File: config.mk
export PLATFORM = ihp-sg13g2
export DESIGN_NAME = dataflow_rx
export DESIGN_NICKNAME = d
export VERILOG_FILES = /design/src/rtl/rx_pkg.sv /design/src/rtl/fsm_rx.sv /design/src/rtl/dataflow_rx.sv
export SDC_FILE = /design/constraint.sdc
export NUM_CORES = 1
export LEC_CHECK = 0
export BUFFER_PORTS_ARGS = -buffer_cell sg13g2_buf_4
export CORE_AREA = 20 20 127 88
export DETAILED_ROUTE_END_ITERATION = 8
export DIE_AREA = 0 0 147 108
export PLACE_DENSITY_LB_ADDON = 0.1
export SETUP_SLACK_MARGIN = 0.2
export SKIP_LAST_GASP = 1
export SYNTH_ARGS = -nofsm -noshare
export SYNTH_HDL_FRONTEND = slang
export SYNTH_HIERARCHICAL = 1
export SYNTH_SLANG_ARGS = --single-unit
File: constraint.sdc
create_clock -name clk -period 2.6 [get_ports clk]
set_input_delay 0.26 -clock clk [delete_from_list [all_inputs] [get_ports clk]]
set_output_delay 0.26 -clock clk [all_outputs]
set_load 0.005 [all_outputs]
File: src/rtl/rx_pkg.sv
// Shared types and helpers for the serial receiver: state encoding,
// mid-bit sample offset and the parity rule used by both link ends.
package rx_pkg;

  typedef enum logic [2:0] {
    IDLE,
    START,
    DATA,
    PARITY,
    STOP
  } rx_state_t;

  // Offset of the sample point inside a bit period (floor of the midpoint).
  function automatic int half_bit(input int clks_per_bit);
    return (clks_per_bit - 1) / 2;
  endfunction

  // Parity bit for a word whose bits XOR to data_xor; even=1 selects even parity.
  function automatic logic parity_bit(input logic data_xor, input logic even);
    return even ? data_xor : ~data_xor;
  endfunction

endpackage

File: src/rtl/fsm_rx.sv
// Receiver control: state register, cycle/bit counters and sample strobes.
// The strobes mark the exact cycle each frame bit is taken from the line.
module fsm_rx
  import rx_pkg::*;
#(
  parameter int N            = 8,
  parameter int CLKS_PER_BIT = 1
) (
  input  logic      clk,
  input  logic      rst,
  input  logic      rx_s_i,
  input  logic      par_en_i,
  input  logic      par_even_i,
  output rx_state_t state_o,
  output logic      par_even_o,
  output logic      start_o,
  output logic      data_smp_o,
  output logic      par_smp_o,
  output logic      stop_smp_o
);

  localparam int H  = half_bit(CLKS_PER_BIT);
  localparam int CW = (CLKS_PER_BIT > 1) ? $clog2(CLKS_PER_BIT) : 1;
  localparam int BW = $clog2(N + 1);

  localparam logic [CW-1:0] LAST_CNT = CW'(CLKS_PER_BIT - 1);
  localparam logic [CW-1:0] HALF_CNT = CW'((H > 0) ? H - 1 : 0);
  localparam logic [BW-1:0] LAST_BIT = BW'(N - 1);

  rx_state_t         state_q, state_d;
  logic [CW-1:0]     cnt_q, cnt_d;
  logic [BW-1:0]     bit_q, bit_d;
  logic              armed_q, armed_d;
  logic              par_en_q, par_en_d;
  logic              par_even_q, par_even_d;

  always_ff @(posedge clk) begin
    if (rst) begin
      state_q    <= IDLE;
      cnt_q      <= '0;
      bit_q      <= '0;
      armed_q    <= 1'b1;
      par_en_q   <= 1'b0;
      par_even_q <= 1'b0;
    end else begin
      state_q    <= state_d;
      cnt_q      <= cnt_d;
      bit_q      <= bit_d;
      armed_q    <= armed_d;
      par_en_q   <= par_en_d;
      par_even_q <= par_even_d;
    end
  end

  always_comb begin
    state_d    = state_q;
    cnt_d      = cnt_q;
    bit_d      = bit_q;
    armed_d    = armed_q;
    par_en_d   = par_en_q;
    par_even_d = par_even_q;
    start_o    = 1'b0;
    data_smp_o = 1'b0;
    par_smp_o  = 1'b0;
    stop_smp_o = 1'b0;

    case (state_q)
      IDLE: begin
        cnt_d = '0;
        bit_d = '0;
        if (armed_q) begin
          if (!rx_s_i) begin
            start_o    = 1'b1;
            par_en_d   = par_en_i;
            par_even_d = par_even_i;
            // With a one-cycle sample offset of zero the start bit is already confirmed.
            state_d    = (H == 0) ? DATA : START;
          end
        end else if (rx_s_i) begin
          armed_d = 1'b1;
        end
      end

      START: begin
        if (cnt_q == HALF_CNT) begin
          cnt_d   = '0;
          state_d = rx_s_i ? IDLE : DATA;
        end else begin
          cnt_d = cnt_q + CW'(1);
        end
      end

      DATA: begin
        if (cnt_q == LAST_CNT) begin
          cnt_d      = '0;
          data_smp_o = 1'b1;
          if (bit_q == LAST_BIT) begin
            bit_d   = '0;
            state_d = par_en_q ? PARITY : STOP;
          end else begin
            bit_d = bit_q + BW'(1);
          end
        end else begin
          cnt_d = cnt_q + CW'(1);
        end
      end

      PARITY: begin
        if (cnt_q == LAST_CNT) begin
          cnt_d     = '0;
          par_smp_o = 1'b1;
          state_d   = STOP;
        end else begin
          cnt_d = cnt_q + CW'(1);
        end
      end

      STOP: begin
        if (cnt_q == LAST_CNT) begin
          cnt_d      = '0;
          stop_smp_o = 1'b1;
          // A low stop bit means a break: wait for the line to rise before rearming.
          armed_d    = rx_s_i;
          state_d    = IDLE;
        end else begin
          cnt_d = cnt_q + CW'(1);
        end
      end

      default: state_d = IDLE;
    endcase
  end

  assign state_o    = state_q;
  assign par_even_o = par_even_q;

endmodule

File: src/rtl/dataflow_rx.sv
// Serial receiver top: line conditioning, data shift register, parity check
// and registered result pulses. Optional macro RX_SYNC_EN adds a 2-flop input synchroniser.
module dataflow_rx
  import rx_pkg::*;
#(
  parameter int n            = 8,
  parameter int CLKS_PER_BIT = 1
) (
  input  logic         clk,
  input  logic         rst,
  input  logic         Rx,
  input  logic         parity_check,
  input  logic         parity_type_even_odd,
  output logic [n-1:0] D_out,
  output logic         valid,
  output logic         parity_err,
  output logic         frame_err,
  output logic         busy
);

  logic rx_s;

`ifdef RX_SYNC_EN
  logic [1:0] sync_q;
  always_ff @(posedge clk) begin
    if (rst) sync_q <= 2'b11;
    else     sync_q <= {sync_q[0], Rx};
  end
  assign rx_s = sync_q[1];
`else
  assign rx_s = Rx;
`endif

  rx_state_t state;
  logic      par_even;
  logic      start_smp, data_smp, par_smp, stop_smp;

  fsm_rx #(
    .N           (n),
    .CLKS_PER_BIT(CLKS_PER_BIT)
  ) u_fsm (
    .clk       (clk),
    .rst       (rst),
    .rx_s_i    (rx_s),
    .par_en_i  (parity_check),
    .par_even_i(parity_type_even_odd),
    .state_o   (state),
    .par_even_o(par_even),
    .start_o   (start_smp),
    .data_smp_o(data_smp),
    .par_smp_o (par_smp),
    .stop_smp_o(stop_smp)
  );

  logic [n-1:0] sh_q, sh_d;
  logic [n-1:0] dout_q, dout_d;
  logic         acc_q, acc_d;
  logic         perr_q, perr_d;
  logic         valid_q, valid_d;
  logic         pe_q, pe_d;
  logic         fe_q, fe_d;

  always_ff @(posedge clk) begin
    if (rst) begin
      sh_q    <= '0;
      dout_q  <= '0;
      acc_q   <= 1'b0;
      perr_q  <= 1'b0;
      valid_q <= 1'b0;
      pe_q    <= 1'b0;
      fe_q    <= 1'b0;
    end else begin
      sh_q    <= sh_d;
      dout_q  <= dout_d;
      acc_q   <= acc_d;
      perr_q  <= perr_d;
      valid_q <= valid_d;
      pe_q    <= pe_d;
      fe_q    <= fe_d;
    end
  end

  always_comb begin
    sh_d    = sh_q;
    dout_d  = dout_q;
    acc_d   = acc_q;
    perr_d  = perr_q;
    valid_d = 1'b0;
    pe_d    = 1'b0;
    fe_d    = 1'b0;

    if (start_smp) begin
      acc_d  = 1'b0;
      perr_d = 1'b0;
    end

    // Data arrives LSB first, so each new bit enters at the top and moves down.
    if (data_smp) begin
      for (int i = 0; i < n - 1; i++) sh_d[i] = sh_q[i+1];
      sh_d[n-1] = rx_s;
      acc_d     = acc_q ^ rx_s;
    end

    if (par_smp) perr_d = (rx_s != parity_bit(acc_q, par_even));

    if (stop_smp) begin
      dout_d  = sh_q;
      valid_d = rx_s & ~perr_q;
      pe_d    = perr_q;
      fe_d    = ~rx_s;
    end
  end

  assign D_out      = dout_q;
  assign valid      = valid_q;
  assign parity_err = pe_q;
  assign frame_err  = fe_q;
  assign busy       = (state != IDLE);

endmodule
==> reports/metrics.cfg <==
[run_status]
outcome = complete, no violations

[clock_network]
cts_resized = 0
cts_sinks = 31
clkTransAtPathRegs_ps = 40
clock_path_buffers = 2
cts_max_level = 3
numCtsBuffers = 9
cts_tree = done
root_buffer = buf_4
holdBufCountCts = 0
clock_latency_ps = 220
postCtsSetupBuffers = 0

[min_path]
hp-start = rst
whs_endpoint = u_fsm/bit_q[0]
holdCritPathClass = in2reg
holdPathStages = 2

[final_layout]
num-fill-cells = 426
layout.nets = 215
fin_area_mm2 = 0.00321
antenna_cells = 0
drive_gt1_frac = 0.139
layout_common_cells = 31 x dfrbpq_1, 31 x tiehi, 25 x buf_4
areaGrowthSynthToFinish_pct = 20.0

[worst_setup_path]
reg2reg_depth = 7
worstSetupStartpoint = u_fsm/state_o[0]
reg2reg_to = sh_q[2]
crit_fanout = 8
cp.arrival_ps = 1350
critPathLaunchType = register
critPathCaptureType = register
required_ps = 2700
r2r_start = u_fsm/state_o[0]
crit_type = reg2reg
reg2reg_slack_ps = 1350

[power]
combPwrFrac = 0.078
finalPower_uw = 980
p_clk_frac = 0.242
switching_share = 0.160
ir_worst_vdd_mv = 1.41
switching_power_uw = 156
power_frac_seq = 0.679
power_density_mw_per_mm2 = 305
p_int_uw = 823
leakage_uw = 0.238

[timing]
finalCriticalPeriod_ps = 1250
tns_ps = 0
period_share = 0.481
finalHoldViolations = 0
drv_slew = 0
rsz0062_at_grt = false
setup_viol = 0
drv_fanout = 0
worst_slew_pin_slew_ps = 281
finClkSkew_ps = 2.95
slew_headroom = 0.888
fmax_mhz = 799

[placed_design]
place.gp.congestion = 0.471
post_dp_cell_area_mm2 = 0.00307
dp_hpwl_mm = 3.09
portBuffers = 16

[floorplan]
coreArea_mm2 = 0.00685
ios = 17
die_w_um = 147
start_util = 0.391
taps = 0
die_h_um = 108
die-area_mm2 = 0.0159
num_rows = 17

[drt]
wl_metal3_mm = 1.97
wl_per_cell_um = 19.7
route.vias.total = 1102
via_per_inst = 5.27
first_pass_iters = 4
wl_metal2_mm = 2.11
drt-total-wl_mm = 4.11
ant_nets = 0
routed-wl-metal4_um = 28
drtIter0Drc = 40
route.detailed.drc = 0

[logic_synthesis]
synth_simple_gate_area_share = 0.246
synth_area_mm2 = 0.00267
yosysSeqAreaShare = 0.568
syn-mean-instance-area_um2 = 17.7
syn_inst = 151
synth_seq_cells = 31
synth_comb_area_leader = simple AND/OR/NAND/NOR gates
yosysUniqueCellTypes = 29
yosysWarnings = 4
synthXorXnorAreaFrac = 0.00543
synth_compound_area_frac = 0.107
synth_mux_area_frac = 0.0136

[global_route]
antenna_found_initial = 0
use_metal3 = 0.0681
grt_pass1_wl_mm = 6.89
grt-busiest-layer = Metal2
grt_max_degree = 9
grt_use_metal4 = 0
grt_pass1_vias = 1172
grtUsageTotal = 0.0396
grt_util_metal2 = 0.0931
overflow = 0

[flow_run]
drv_cap = 0

metal layers:
layer | up-vias | share of wire
Metal1 | 616 | -
Metal2 | 480 | 0.51
Metal3 | 6 | 0.48
Metal4 | 0 | 0.0068
Metal5 | - | 0
worst max path at each step:
stage | slack (ps) | depth (start not counted) | to
2_1_floorplan | 1700 | 7 | valid
4_1_cts | 1360 | 7 | sh_q[2]
3_3_place_gp | 1430 | 7 | sh_q[3]
3_5_place_dp | 1370 | 7 | sh_q[2]
5_1_grt | 1240 | 7 | sh_q[2]
6_report | 1350 | 7 | sh_q[2]
cell usage after synthesis, drive strengths merged:
library cell	number	area (um2)
a21o	1	12.7
nand2	21	152
a21oi	21	191
nand3b	1	12.7
nor2	6	47.2
a221oi	3	43.5
or3	1	12.7
nor3	2	18.1
nand4	1	10.9
buf	6	109
xor2	1	14.5
a22oi	2	21.7
or4	2	29.0
nand3	3	27.2
dfrbpq	31	1520
mux2	2	36.3
nor4	1	21.8
o21ai	2	18.1
or2	3	29.0
and2	3	27.2
nand2b	22	205
tiehi	2	14.5
inv	7	38.1
nor2b	7	63.5
cell families after synthesis:
group                     count (synthesis)
and+or+nand+nor                          73
DFF                                      31
AOI/OAI and AO/OA                        29
buffers and inverters                    13
muxes                                     2
other                                     2
xor gates and xnor gates                  1
sequential cells by signal, summed over array words and instances, names as in the netlist, 3 cells and up:
register and cells:
D_out 8, u_fsm/bit_q 4, u_fsm/state_o 3, sh_q 8
power by group through the flow:
| stage | clock (uW) | combinational [uW] | sequential [uW] |
|---|---|---|---|
| floorplan | 0 | 65.4 | 670 |
| global placement | 0 | 75.2 | 672 |
| detailed placement | 0 | 76.3 | 673 |
| CTS | 247 | 76.7 | 665 |
| global route | 267 | 86.3 | 667 |
| finish | 237 | 76.8 | 666 |
stage by stage:
step	hold slack, ps	setup slack, ps	instances	util
floorplan	235	1700	180	-
global placement	244	1430	199	0.449
detailed placement	245	1370	199	0.449
CTS	194	1360	209	0.469
global route	191	1240	209	0.469
finish	199	1350	209	0.469
layout make-up:
cell class | instances | area [um2] | share of cell area
timing repair buffer | 25 | 298 | 0.0927
inverter | 7 | 38.1 | 0.0119
clock inverter | 1 | 5.44 | 0.00170
multi-input combinational | 105 | 994 | 0.310
clock buffer | 9 | 131 | 0.0407
sequential | 31 | 1520 | 0.473
tie | 31 | 225 | 0.0701
worst max-delay path, cell delays in order (launching register included):
cell and delay (ps):
dfrbpq_1 250, nor2_2 110, and2_1 130, buf_1 140, buf_1 160, buf_1 170, nand2b_1 100, a21oi_1 60
Power figures use the tool's default switching activity.
